<file path="config.mk">
export PLATFORM = asap7
export DESIGN_NAME = debounce_filter
export DESIGN_NICKNAME = d
export VERILOG_FILES = /design/src/rtl/debounce_pkg.sv /design/src/rtl/sync_chain.sv /design/src/rtl/debounce_filter.sv
export SDC_FILE = /design/constraint.sdc
export NUM_CORES = 1
export LEC_CHECK = 0
export BUFFER_PORTS_ARGS = -buffer_cell BUFx2_ASAP7_75t_R
export CAP_MARGIN = 20
export CORE_MARGIN = 2.5
export CORE_UTILIZATION = 45
export CORNER = BC
export CTS_BUF_LIST = BUFx4_ASAP7_75t_R BUFx8_ASAP7_75t_R BUFx16f_ASAP7_75t_R
export DETAILED_ROUTE_END_ITERATION = 12
export GPL_TIMING_DRIVEN = 1
export PLACE_DENSITY = 0.66
export SYNTH_ARGS = -nofsm -noshare
export SYNTH_HDL_FRONTEND = slang
export SYNTH_SLANG_ARGS = --single-unit
</file>
<file path="constraint.sdc">
# times in ps, capacitances in fF
create_clock -name clk -period 257 [get_ports clk]
set_input_delay 51.4 -clock clk [delete_from_list [all_inputs] [get_ports clk]]
set_output_delay 51.4 -clock clk [all_outputs]
set_load 10 [all_outputs]
</file>
<file path="src/rtl/debounce_pkg.sv">
// debounce_pkg: shared FSM state type and limits for debounce_filter
package debounce_pkg;
  typedef enum logic [1:0] {
    IDLE_LOW  = 2'd0,
    CHK_HIGH  = 2'd1,
    IDLE_HIGH = 2'd2,
    CHK_LOW   = 2'd3
  } state_t;
  localparam int SYNC_STAGES_MIN = 2;
endpackage

</file>
<file path="src/rtl/sync_chain.sv">
// sync_chain: STAGES-deep flop chain bringing an asynchronous level into the clk domain
module sync_chain #(
  parameter int STAGES = 2
) (
  input  logic clk,
  input  logic rst_n,
  input  logic d,
  output logic q
);
  logic [STAGES-1:0] chain_q, chain_d;
  assign chain_d = {chain_q[STAGES-2:0], d};
  always_ff @(posedge clk or negedge rst_n) begin
    if (!rst_n) chain_q <= '0;
    else chain_q <= chain_d;
  end
  assign q = chain_q[STAGES-1];
endmodule

</file>
<file path="src/rtl/debounce_filter.sv">
// debounce_filter: synchronizes and debounces a noisy level, with optional edge strobes
// Define DEBOUNCE_EDGE_EN to generate rise_pulse/fall_pulse; otherwise they are tied low.
module debounce_filter
  import debounce_pkg::*;
#(
  parameter int SYNC_STAGES   = 2,
  parameter int STABLE_CYCLES = 1000
) (
  input  logic clk,
  input  logic rst_n,
  input  logic raw_in,
  output logic level_out,
  output logic rise_pulse,
  output logic fall_pulse
);
  localparam int N  = SYNC_STAGES < SYNC_STAGES_MIN ? SYNC_STAGES_MIN : SYNC_STAGES;
  localparam int CW = $clog2(STABLE_CYCLES + 1);
  localparam logic [CW-1:0] LAST = CW'(STABLE_CYCLES - 1);
  logic sync_q;
  state_t state_q, state_d;
  logic [CW-1:0] cnt_q, cnt_d;
  logic level_q, level_d;
  logic hi_done, lo_done;
  sync_chain #(.STAGES(N)) u_sync (
    .clk   (clk),
    .rst_n (rst_n),
    .d     (raw_in),
    .q     (sync_q)
  );
  assign hi_done = state_q == CHK_HIGH && sync_q && cnt_q == LAST;
  assign lo_done = state_q == CHK_LOW && !sync_q && cnt_q == LAST;
  always_comb begin
    state_d = state_q;
    cnt_d   = cnt_q;
    level_d = level_q;
    case (state_q)
      IDLE_LOW: if (sync_q) begin
        state_d = CHK_HIGH;
        cnt_d   = '0;
      end
      CHK_HIGH: begin
        state_d = !sync_q ? IDLE_LOW : hi_done ? IDLE_HIGH : CHK_HIGH;
        cnt_d   = (!sync_q || hi_done) ? '0 : cnt_q + 1'b1;
        level_d = hi_done ? 1'b1 : level_q;
      end
      IDLE_HIGH: if (!sync_q) begin
        state_d = CHK_LOW;
        cnt_d   = '0;
      end
      CHK_LOW: begin
        state_d = sync_q ? IDLE_HIGH : lo_done ? IDLE_LOW : CHK_LOW;
        cnt_d   = (sync_q || lo_done) ? '0 : cnt_q + 1'b1;
        level_d = lo_done ? 1'b0 : level_q;
      end
      default: begin
        state_d = IDLE_LOW;
        cnt_d   = '0;
      end
    endcase
  end
  always_ff @(posedge clk or negedge rst_n) begin
    if (!rst_n) begin
      state_q <= IDLE_LOW;
      cnt_q   <= '0;
      level_q <= 1'b0;
    end else begin
      state_q <= state_d;
      cnt_q   <= cnt_d;
      level_q <= level_d;
    end
  end
  assign level_out = level_q;
`ifdef DEBOUNCE_EDGE_EN
  // Strobes register on the same edge as level_q, so they coincide with the new level.
  logic rise_q, fall_q;
  always_ff @(posedge clk or negedge rst_n) begin
    if (!rst_n) begin
      rise_q <= 1'b0;
      fall_q <= 1'b0;
    end else begin
      rise_q <= hi_done;
      fall_q <= lo_done;
    end
  end
  assign rise_pulse = rise_q;
  assign fall_pulse = fall_q;
`else
  assign rise_pulse = 1'b0;
  assign fall_pulse = 1'b0;
`endif
endmodule

</file>
<file path="asap7_excerpts/config.mk">
# Some lines of asap7/config.mk
# A value set with ?= is a default, which the design's own settings replace.
export DONT_USE_CELLS          = *x1p*_ASAP7* *xp*_ASAP7*
export DONT_USE_CELLS          += SDF* ICG*
export IO_PLACER_H             ?= M4
export IO_PLACER_V             ?= M5
export MIN_ROUTING_LAYER       ?= M2
export MIN_CLK_ROUTING_LAYER   ?= M4
export MAX_ROUTING_LAYER       ?= M7
</file>
<file path="asap7_excerpts/tech.lef">
# Some lines of asap7/lef/asap7_tech_1x_201209.lef
LAYER M2
  TYPE ROUTING ;
  DIRECTION HORIZONTAL ;
  WIDTH 0.018 ;
  PITCH 0.045 0.036 ;
END M2
LAYER M3
  TYPE ROUTING ;
  DIRECTION VERTICAL ;
  PITCH 0.036 ;
  WIDTH 0.018 ;
END M3
LAYER M4
  TYPE ROUTING ;
  DIRECTION HORIZONTAL ;
  PITCH 0.048 ;
  WIDTH 0.024 ;
END M4
LAYER M5
  TYPE ROUTING ;
  DIRECTION VERTICAL ;
  PITCH 0.048 ;
  WIDTH 0.024 ;
END M5
LAYER M6
  TYPE ROUTING ;
  DIRECTION HORIZONTAL ;
  PITCH 0.064 ;
  WIDTH 0.032 ;
END M6
LAYER M7
  TYPE ROUTING ;
  DIRECTION VERTICAL ;
  PITCH 0.064 ;
  WIDTH 0.032 ;
  TYPE ROUTING ;
  DIRECTION VERTICAL ;
END M7
# Some lines of asap7/lef/asap7sc7p5t_28_R_1x_220121a.lef
SITE asap7sc7p5t
  CLASS CORE ;
  SIZE 0.054 BY 0.270 ;
END asap7sc7p5t
</file>
<file path="asap7_excerpts/setRC.tcl">
# Some lines of asap7/setRC.tcl
# Resistance in kohm and capacitance in fF, per um of wire. Final timing uses extracted values instead.
set_layer_rc -layer M2 -resistance 4.62311E-02 -capacitance 1.84542E-01
set_layer_rc -layer M3 -resistance 3.63251E-02 -capacitance 1.53955E-01
set_layer_rc -layer M4 -resistance 2.03083E-02 -capacitance 1.89434E-01
set_layer_rc -layer M5 -resistance 1.93005E-02 -capacitance 1.71593E-01
set_layer_rc -layer M6 -resistance 1.18619E-02 -capacitance 1.76146E-01
set_layer_rc -layer M7 -resistance 1.25311E-02 -capacitance 1.47030E-01
set_wire_rc -signal -resistance 3.23151E-02 -capacitance 1.73323E-01
set_wire_rc -clock -resistance 5.13971E-02 -capacitance 1.44549E-01
</file>
<file path="asap7_excerpts/cells.lib">
/* An excerpt, not the whole library; the values are those that the flow read. It holds, for a
   selection of cell families, the type with the most total area after synthesis. Some cells of the
   worst setup path after synthesis are included. Delay tables are given for some arcs of that path.
   All files have the units and conditions of the first. Other cells, attributes and tables are
   omitted. */
/* asap7/lib/NLDM/asap7sc7p5t_AO_RVT_FF_nldm_211120.lib.gz */
library (asap7sc7p5t_AO_RVT_FF_nldm_211120) {
  delay_model : table_lookup;
  capacitive_load_unit (1,ff);
  leakage_power_unit : "1pW";
  time_unit : "1ps";
  voltage_unit : "1V";
  nom_temperature : 0;
  nom_voltage : 0.77;
  operating_conditions (PVT_0P77V_0C) {
    process : 1;
    temperature : 0;
    voltage : 0.77;
  }
  cell (AO21x1_ASAP7_75t_R) {
    area : 0.08748;
    leakage_power () {
      value : 82.0151;
    }
    pin (Y) {
      direction : output;
      function : "(A1 * A2) + (B)";
    }
    pin (A1) {
      direction : input;
      capacitance : 0.620008;
      rise_capacitance : 0.620008;
      fall_capacitance : 0.611597;
    }
    pin (A2) {
      direction : input;
      capacitance : 0.634173;
      rise_capacitance : 0.634173;
      fall_capacitance : 0.634001;
    }
    pin (B) {
      direction : input;
      capacitance : 0.634463;
      rise_capacitance : 0.626818;
      fall_capacitance : 0.634463;
    }
  }
}
/* asap7/lib/NLDM/asap7sc7p5t_INVBUF_RVT_FF_nldm_220122.lib.gz */
library (asap7sc7p5t_INVBUF_RVT_FF_nldm_211120) {
  cell (INVx1_ASAP7_75t_R) {
    area : 0.04374;
    leakage_power () {
      value : 32.6162;
    }
    pin (Y) {
      direction : output;
      function : "!A";
    }
    pin (A) {
      direction : input;
      capacitance : 0.683716;
      rise_capacitance : 0.683678;
      fall_capacitance : 0.683716;
    }
  }
}
/* asap7/lib/NLDM/asap7sc7p5t_SIMPLE_RVT_FF_nldm_211120.lib.gz */
library (asap7sc7p5t_SIMPLE_RVT_FF_nldm_250407) {
  lu_table_template (delay_template_7x7) {
    variable_1 : input_net_transition;
    variable_2 : total_output_net_capacitance;
  }
  cell (OR5x1_ASAP7_75t_R) {
    area : 0.11664;
    pin (Y) {
      direction : output;
      function : "(A) + (B) + (C) + (D) + (E)";
      timing () {
        related_pin : "C";
        timing_sense : positive_unate;
        timing_type : combinational;
        cell_fall (delay_template_7x7) {
          index_1 ("5, 10, 20, 40, 80, 160, 320");
          index_2 ("0.72, 1.44, 2.88, 5.76, 11.52, 23.04, 46.08");
          values ( \
            "29.7342, 32.9143, 38.0693, 46.563, 61.2939, 88.5743, 141.993", \
            "30.6795, 33.8577, 39.0094, 47.5047, 62.2355, 89.54, 142.947", \
            "32.4741, 35.6496, 40.7989, 49.2955, 64.0319, 91.3211, 144.733", \
            "35.7405, 38.9704, 44.1566, 52.6885, 67.4474, 94.7496, 148.139", \
            "40.6715, 43.9765, 49.3429, 58.0988, 73.124, 100.549, 154.001", \
            "48.8954, 52.3934, 57.9426, 66.8773, 82.0493, 109.69, 163.447", \
            "62.9215, 66.7393, 72.7266, 82.1166, 97.534, 125.382, 179.063" \
          );
        }
      }
    }
    pin (A) {
      direction : input;
      capacitance : 0.56734;
      rise_capacitance : 0.56734;
      fall_capacitance : 0.565436;
    }
    pin (B) {
      direction : input;
      capacitance : 0.522478;
      rise_capacitance : 0.511084;
      fall_capacitance : 0.522478;
    }
    pin (C) {
      direction : input;
      capacitance : 0.520474;
      rise_capacitance : 0.508527;
      fall_capacitance : 0.520474;
    }
    pin (D) {
      direction : input;
      capacitance : 0.52088;
      rise_capacitance : 0.508005;
      fall_capacitance : 0.52088;
    }
    pin (E) {
      direction : input;
      capacitance : 0.561649;
      rise_capacitance : 0.547954;
      fall_capacitance : 0.561649;
    }
  }
}
/* asap7/lib/NLDM/asap7sc7p5t_SEQ_RVT_FF_nldm_220123.lib */
library (asap7sc7p5t_SEQ_RVT_FF_nldm_220123) {
  lu_table_template (delay_template_7x7) {
    variable_1 : input_net_transition;
    variable_2 : total_output_net_capacitance;
  }
  cell (DFFASRHQNx1_ASAP7_75t_R) {
    area : 0.37908;
    leakage_power () {
      value : 190.671;
    }
    pin (QN) {
      direction : output;
      function : "IQN";
      timing () {
        related_pin : "CLK";
        timing_sense : non_unate;
        timing_type : rising_edge;
        cell_fall (delay_template_7x7) {
          index_1 ("5, 10, 20, 40, 80, 160, 320");
          index_2 ("0.72, 1.44, 2.88, 5.76, 11.52, 23.04, 46.08");
          values ( \
            "36.5224, 40.4407, 46.7566, 56.3899, 71.9257, 99.6584, 153.253", \
            "38.0546, 41.9779, 48.2945, 57.9249, 73.4601, 101.169, 154.744", \
            "40.8568, 44.7739, 51.0991, 60.73, 76.2625, 103.966, 157.508", \
            "45.0069, 48.9207, 55.2367, 64.8754, 80.4174, 108.155, 161.747", \
            "50.5199, 54.4289, 60.7485, 70.3828, 85.9414, 113.695, 167.257", \
            "57.7569, 61.6462, 67.9493, 77.5765, 93.1119, 120.851, 174.49", \
            "66.8251, 70.6945, 76.9778, 86.5942, 102.135, 129.85, 183.41" \
          );
        }
      }
    }
    pin (CLK) {
      direction : input;
      capacitance : 0.503152;
      rise_capacitance : 0.503152;
      fall_capacitance : 0.502958;
    }
    pin (D) {
      direction : input;
      capacitance : 0.623429;
      rise_capacitance : 0.623429;
      fall_capacitance : 0.620511;
    }
    pin (RESETN) {
      direction : input;
      capacitance : 0.802909;
      rise_capacitance : 0.802909;
      fall_capacitance : 0.800303;
    }
    pin (SETN) {
      direction : input;
      capacitance : 1.16446;
      rise_capacitance : 1.16211;
      fall_capacitance : 1.16446;
    }
    ff (IQN,IQNN) {
      clear : "!SETN";
      clocked_on : "CLK";
      next_state : "!D";
      preset : "!RESETN";
    }
  }
}
</file>
* After elaboration in Yosys (flattened, before gate mapping)
Index checks and enable logic that the tools add are counted.
Word-level totals: flip-flop bits (word level) 15, output and inout port bits 3, word-level logic and storage cells 39
Cells by class: $add $sub $neg 1, eq/ne operators 8, muxes and demuxes 15, reduce and logical (&&, ||, !) cells 11
Operator list (number):
- two-way mux 10 bit | 4
- case mux 10 bit (4 select lines) | 1
- two-way mux 2 bit | 6
- adder 10 x 1 -> 10 bit (second input constant) | 1
- == test 10 bit (second input constant) | 1
- case mux 2 bit (4 select lines) | 1
- inequality test 2 bit (second input constant) | 3
- == test 2 bit (second input constant) | 2
- logical AND 1 bit | 4
- AND reduction 3 bit | 1
- == test 2 x 1 -> 1 bit (second input constant) | 1
- zero test 2 bit | 1
- logical OR 1 bit | 2
- two-way mux 1 bit | 2
- inequality test 2 x 1 -> 1 bit (second input constant) | 1
- case mux 1 bit (2 select lines) | 1
- AND reduction 2 bit | 1
- nonzero test 2 bit | 1
- zero test 1 bit | 1

* Logic depth before layout (Yosys ltp)
word-level depth 6, mapped depth 5

* By module
A second synthesis with hierarchy kept.
Second synthesis, totals: cells, all modules 90, area total of the unflattened synthesis 12.787 µm²
By module, submodules not included:
- debounce_filter | instances 1, cells an instance 85, area an instance 11.839 µm², sequential area each 4.928 µm²
- sync_chain | instances 1, cells an instance 5, area an instance 0.948 µm², sequential area each 0.758 µm²

* Worst setup path after synthesis
No wires, ideal clock.
path kind register -> register, from reg cnt_q[0], to reg cnt_q[4], library setup time 5.3 ps, data arrival time 183.9 ps, required time 251.7 ps, setup slack 67.8 ps, cell stages (with the launch flop) 6, buffers on the path 1, period minus slack after synthesis 189.2 ps, path through DFFASRHQNx1 -> OR3x2 -> OR5x1 -> BUFx6f -> OA211x2 -> OA22x2
On the way: word-level cells in the longest chain between the ends 5
Ends and longest elaborated chain:
- start, declared | line debounce_filter.sv:21 | logic [CW-1:0] cnt_q, cnt_d;
- start signal, assigned | line debounce_filter.sv:68 | cnt_q <= cnt_d;
- branches (longest 4 deep; another with adder 10 x 1 -> 10 bit)
- case mux 10 bit (4 select lines) (*) | line debounce_filter.sv:36 | case (state_q)
Every way passes the cells marked *. A chain may end at the register's enable or synchronous reset.

* Worst setup path after layout
Ends and elaborated chain as after synthesis.

* Cells and area after synthesis, for the excerpt's cell types
Cells by type:
- DFFASRHQNx1 | number 15, area of all instances 5.686 µm²
- AO21x1 | number 8, area of all instances 0.700 µm²
- INVx1 | number 15, area of all instances 0.656 µm²
- OR5x1 | number 2, area of all instances 0.233 µm²
- other types (22) | number 46, area of all instances 4.870 µm²
- all cells | number 86, area of all instances 12.145 µm²

* Slew, load and delay along the worst setup path after synthesis
No wires, ideal clock.
Launch: path kind register -> register, clock arrival at the launching flip-flop 0.0 ps
Arcs:
- DFFASRHQNx1 | arc CLK->QN, edge in and out rise->fall, input transition 0.0 ps, output load 3.03 fF, cell delay 45.7 ps, output arrival 45.7 ps
- OR3x2 | arc B->Y, edge in and out fall->fall, input transition 27.5 ps, output load 2.88 fF, cell delay 31.7 ps, output arrival 77.4 ps
- OR5x1 | arc C->Y, edge in and out fall->fall, input transition 14.1 ps, output load 3.76 fF, cell delay 42.3 ps, output arrival 119.7 ps
- BUFx6f | arc A->Y, edge in and out fall->fall, input transition 26.8 ps, output load 6.84 fF, cell delay 20.1 ps, output arrival 139.9 ps
- OA211x2 | arc B->Y, edge in and out fall->fall, input transition 9.8 ps, output load 0.61 fF, cell delay 25.4 ps, output arrival 165.3 ps
- OA22x2 | arc B2->Y, edge in and out fall->fall, input transition 9.2 ps, output load 0.62 fF, cell delay 18.6 ps, output arrival 183.9 ps
At the end point: data arrival time 183.9 ps, required time 251.7 ps, setup slack 67.8 ps

==> results.sh <==
export IMPL_status="completed"
export IMPL_cts_buffer_depth=2
export IMPL_synthAdderAreaFrac_pct=0
export IMPL_holdPathEnd="u_sync.chain_q[0]"
export IMPL_dr_pass1_iters=2
export IMPL_post_drt_wl_per_cell_um=1.489
export IMPL_critPathRequiredTime_ps=291
export IMPL_rr_worst_depth=4
export IMPL_die_area_um2=103.9
export IMPL_synth_seq_cells=15
export IMPL_wl_m3_um=104
export IMPL_power_density_mw_per_mm2=9519
export IMPL_globalRouteTotalUtil_pct=2.598
export IMPL_max_slew_margin_pct=77.51
export IMPL_drc=0
export IMPL_synth_distinct_cells=26
export IMPL_r2r_end="cnt_q[4]"
export IMPL_r2r_start="cnt_q[0]"
export IMPL_synthTopCellsByArea="DFFASRHQNx1, AO21x1, INVx1"
export IMPL_synth_cells=86
export IMPL_hold_path_class="in2reg"
export IMPL_clkSinkCount=15
export IMPL_rows=18
export IMPL_grt_setup_unrepaired="false"
export IMPL_clock_root_buffer="BUFx4"
export IMPL_final_area_um2=14.00
export IMPL_timing_fmax_ghz=4.699
export IMPL_synthArstFlopShare_pct=100.0
export IMPL_synth_simple_area_share_pct=20.77
export IMPL_totalWireLength_um=207
export IMPL_fin_crit_sh_pct=82.81
export IMPL_synth_area_per_cell_um2=0.1412
export IMPL_cp_slowest_stage_delay_ps=62
export IMPL_core_area_um2=24.93
export IMPL_drv_slew=0
export IMPL_layoutNonFillerInstCount=139
export IMPL_die_h_um=10.20
export IMPL_htreeDepth=1
export IMPL_grt_pass1_wl_um=345
export IMPL_ff2ff_setup_slack_ps=44
export IMPL_skew_ps=1.732
export IMPL_cp_slowest_cell="OR5x1"
export IMPL_final_setup_tns_ps=0
export IMPL_crit_arrival_ps=247
export IMPL_synth_comb_area_leader="compound AO/OA/AOI/OAI gates"
export IMPL_drt_iter0_markers=30
export IMPL_dp_hpwl_um=153.4
export IMPL_grt_pass1_vias=757
export IMPL_yosys_area_top_type="DFFASRHQNx1"
export IMPL_grt_ovfl_total=0
export IMPL_leakagePower_nw=5.856
export IMPL_synth_common_cells="DFFASRHQNx1, INVx1, AO21x1"
export IMPL_die_width_um=10.20
export IMPL_num_vias=845
export IMPL_syn2layout_area_growth_pct=15.25
export IMPL_drive_gt1_share_pct=21.36
export IMPL_clk_pin_slew_worst_paths_ps=15
export IMPL_synth_xor_area_share_pct=1.321
export IMPL_io_pins=6
export IMPL_tightestPinTransition_ps=71.96
export IMPL_synth_top_area_share_pct=46.82
export IMPL_cts_setup_buffers=0
export IMPL_synth_area_um2=12.15
export IMPL_synth_yosys_seq_area_share_pct=46.82
export IMPL_setup_viol=0
export IMPL_min_from="raw_in"
export IMPL_wl_m4_um=18
export IMPL_cts_buffers=3
export IMPL_postCtsResizedCells=0
export IMPL_drtAntennaViolNets=0
export IMPL_portBuffers=3
export IMPL_peakVddDrop_uv=3486
export IMPL_hold_buffers=0
export IMPL_diodes=0
export IMPL_cts_tree="built"
export IMPL_path_max_fanout=14
export IMPL_period_minus_slack_ps=212.8
export IMPL_fillers=135
export IMPL_start_util_pct=48.71
export IMPL_crit_path_end_kind="register"
export IMPL_grt_max_degree=16
export IMPL_ys_flop_type="DFFASRHQNx1"
export IMPL_fin_nets=107
export IMPL_post_drt_via_cell_ratio=6.079
export IMPL_setup_worst_path_class="reg2reg"
export IMPL_startpoint_type="register"
export IMPL_clock_latency_ps=38
export IMPL_hold_viol=0
export IMPL_drt_m2_wl_um=79
export IMPL_crit_path_cell_trace="OR3x2 -> OR5x1 -> OA211x2 -> OA22x2"
export IMPL_gp_congestion=0.4599
export IMPL_yosys_warnings=1
export IMPL_finish_utilization_pct=56.14
export IMPL_placed_cells=135
export IMPL_place_area_um2=13.63
export IMPL_hold_depth=1
export IMPL_synth_compound_area_share_pct=21.37
export IMPL_max_cap_violations=0
==> cells by family (layout without fill, tap and decap cells) <==
family,count (synthesis),count (layout)
other,2,17
AOI/OAI and AO/OA,22,22
xor gates and xnor gates,1,1
and+or+nand+nor,26,26
DFF,15,15
buffers and inverters,20,22
==> sequential cells by signal, indices dropped and copies added (netlist names) <==
name            count
level_out           1
u_sync.chain_q      2
cnt_q              10
state_q             2
==> report_power, final <==
group          leakage [nW]  switching [W]  internal (W)
Combinational          4.03      0.0000112    0.00000522
Sequential             1.56     0.00000251     0.0000554
Clock                 0.261      0.0000297     0.0000292
==> area by class of cell <==
cell class              count  area (µm²)  share of cell area [%]
flip-flops and latches     15       5.686                   40.63
multi-input cells          49       5.278                   37.71
well taps                  36       1.050                   7.500
tie cells                  17      0.7436                   5.313
inverters                  15      0.6561                   4.688
clock buffers               3      0.3062                   2.188
repair buffers              3      0.2187                   1.563
clock inverters             1     0.05832                  0.4167
==> worst max-delay path, delay by kind of cell (launching register included) <==
family	cells	cell delay, ps
and+or+nand+nor	2	95
AOI/OAI and AO/OA	2	62
DFF	1	52
==> cell usage in the layout (no fill, tap or decap), types with 2 or more instances in the layout <==
cell type / synthesis / layout
TIELOx1: 1 / 2
AO32x1: 2 / 2
AND4x1: 5 / 5
OR4x1: 2 / 2
AND3x1: 2 / 2
BUFx2: 4 / 3
OR3x1: 2 / 2
BUFx4: 0 / 3
NOR2x1: 5 / 5
OR5x1: 2 / 2
TIEHIx1: 1 / 15
AO21x1: 8 / 8
DFFASRHQNx1: 15 / 15
AND2x2: 5 / 5
OA22x2: 2 / 2
INVx1: 15 / 15
OA211x2: 3 / 3
AO221x1: 3 / 3
==> per-layer routing <==
layer  GRT usage (%)  share of wire, %  vias to the layer above
M1                 -                 -                      317
M2             5.791                38                      477
M3             4.805                50                       41
M4             1.235               8.7                       10
M5            0.8461               2.4                        0
M6                 0                 0                        0
M7                 0                 0                        -
==> worst max path at each step <==
stage             start  endpoint  slack, ps  cells after the start
4_1_cts        cnt_q[0]  cnt_q[4]         46                      4
3_5_place_dp   cnt_q[0]  cnt_q[4]         47                      4
6_report       cnt_q[0]  cnt_q[4]         44                      4
2_1_floorplan  cnt_q[0]  cnt_q[4]         68                      5
3_3_place_gp   cnt_q[0]  cnt_q[9]         50                      4
5_1_grt        cnt_q[0]  cnt_q[4]         41                      4
==> stage by stage <==
stage                     total power, W  setup slack (ps)  hold slack, ps
after floorplan               0.00007324             67.80           30.83
after global placement        0.00007529             50.22           31.78
after detailed placement      0.00007543             47.32           32.30
after CTS                      0.0001335             46.02           11.44
after global routing           0.0001378             40.55           10.15
final                          0.0001332             44.19           11.33
Note: power is estimated with default switching activity, not from simulation.
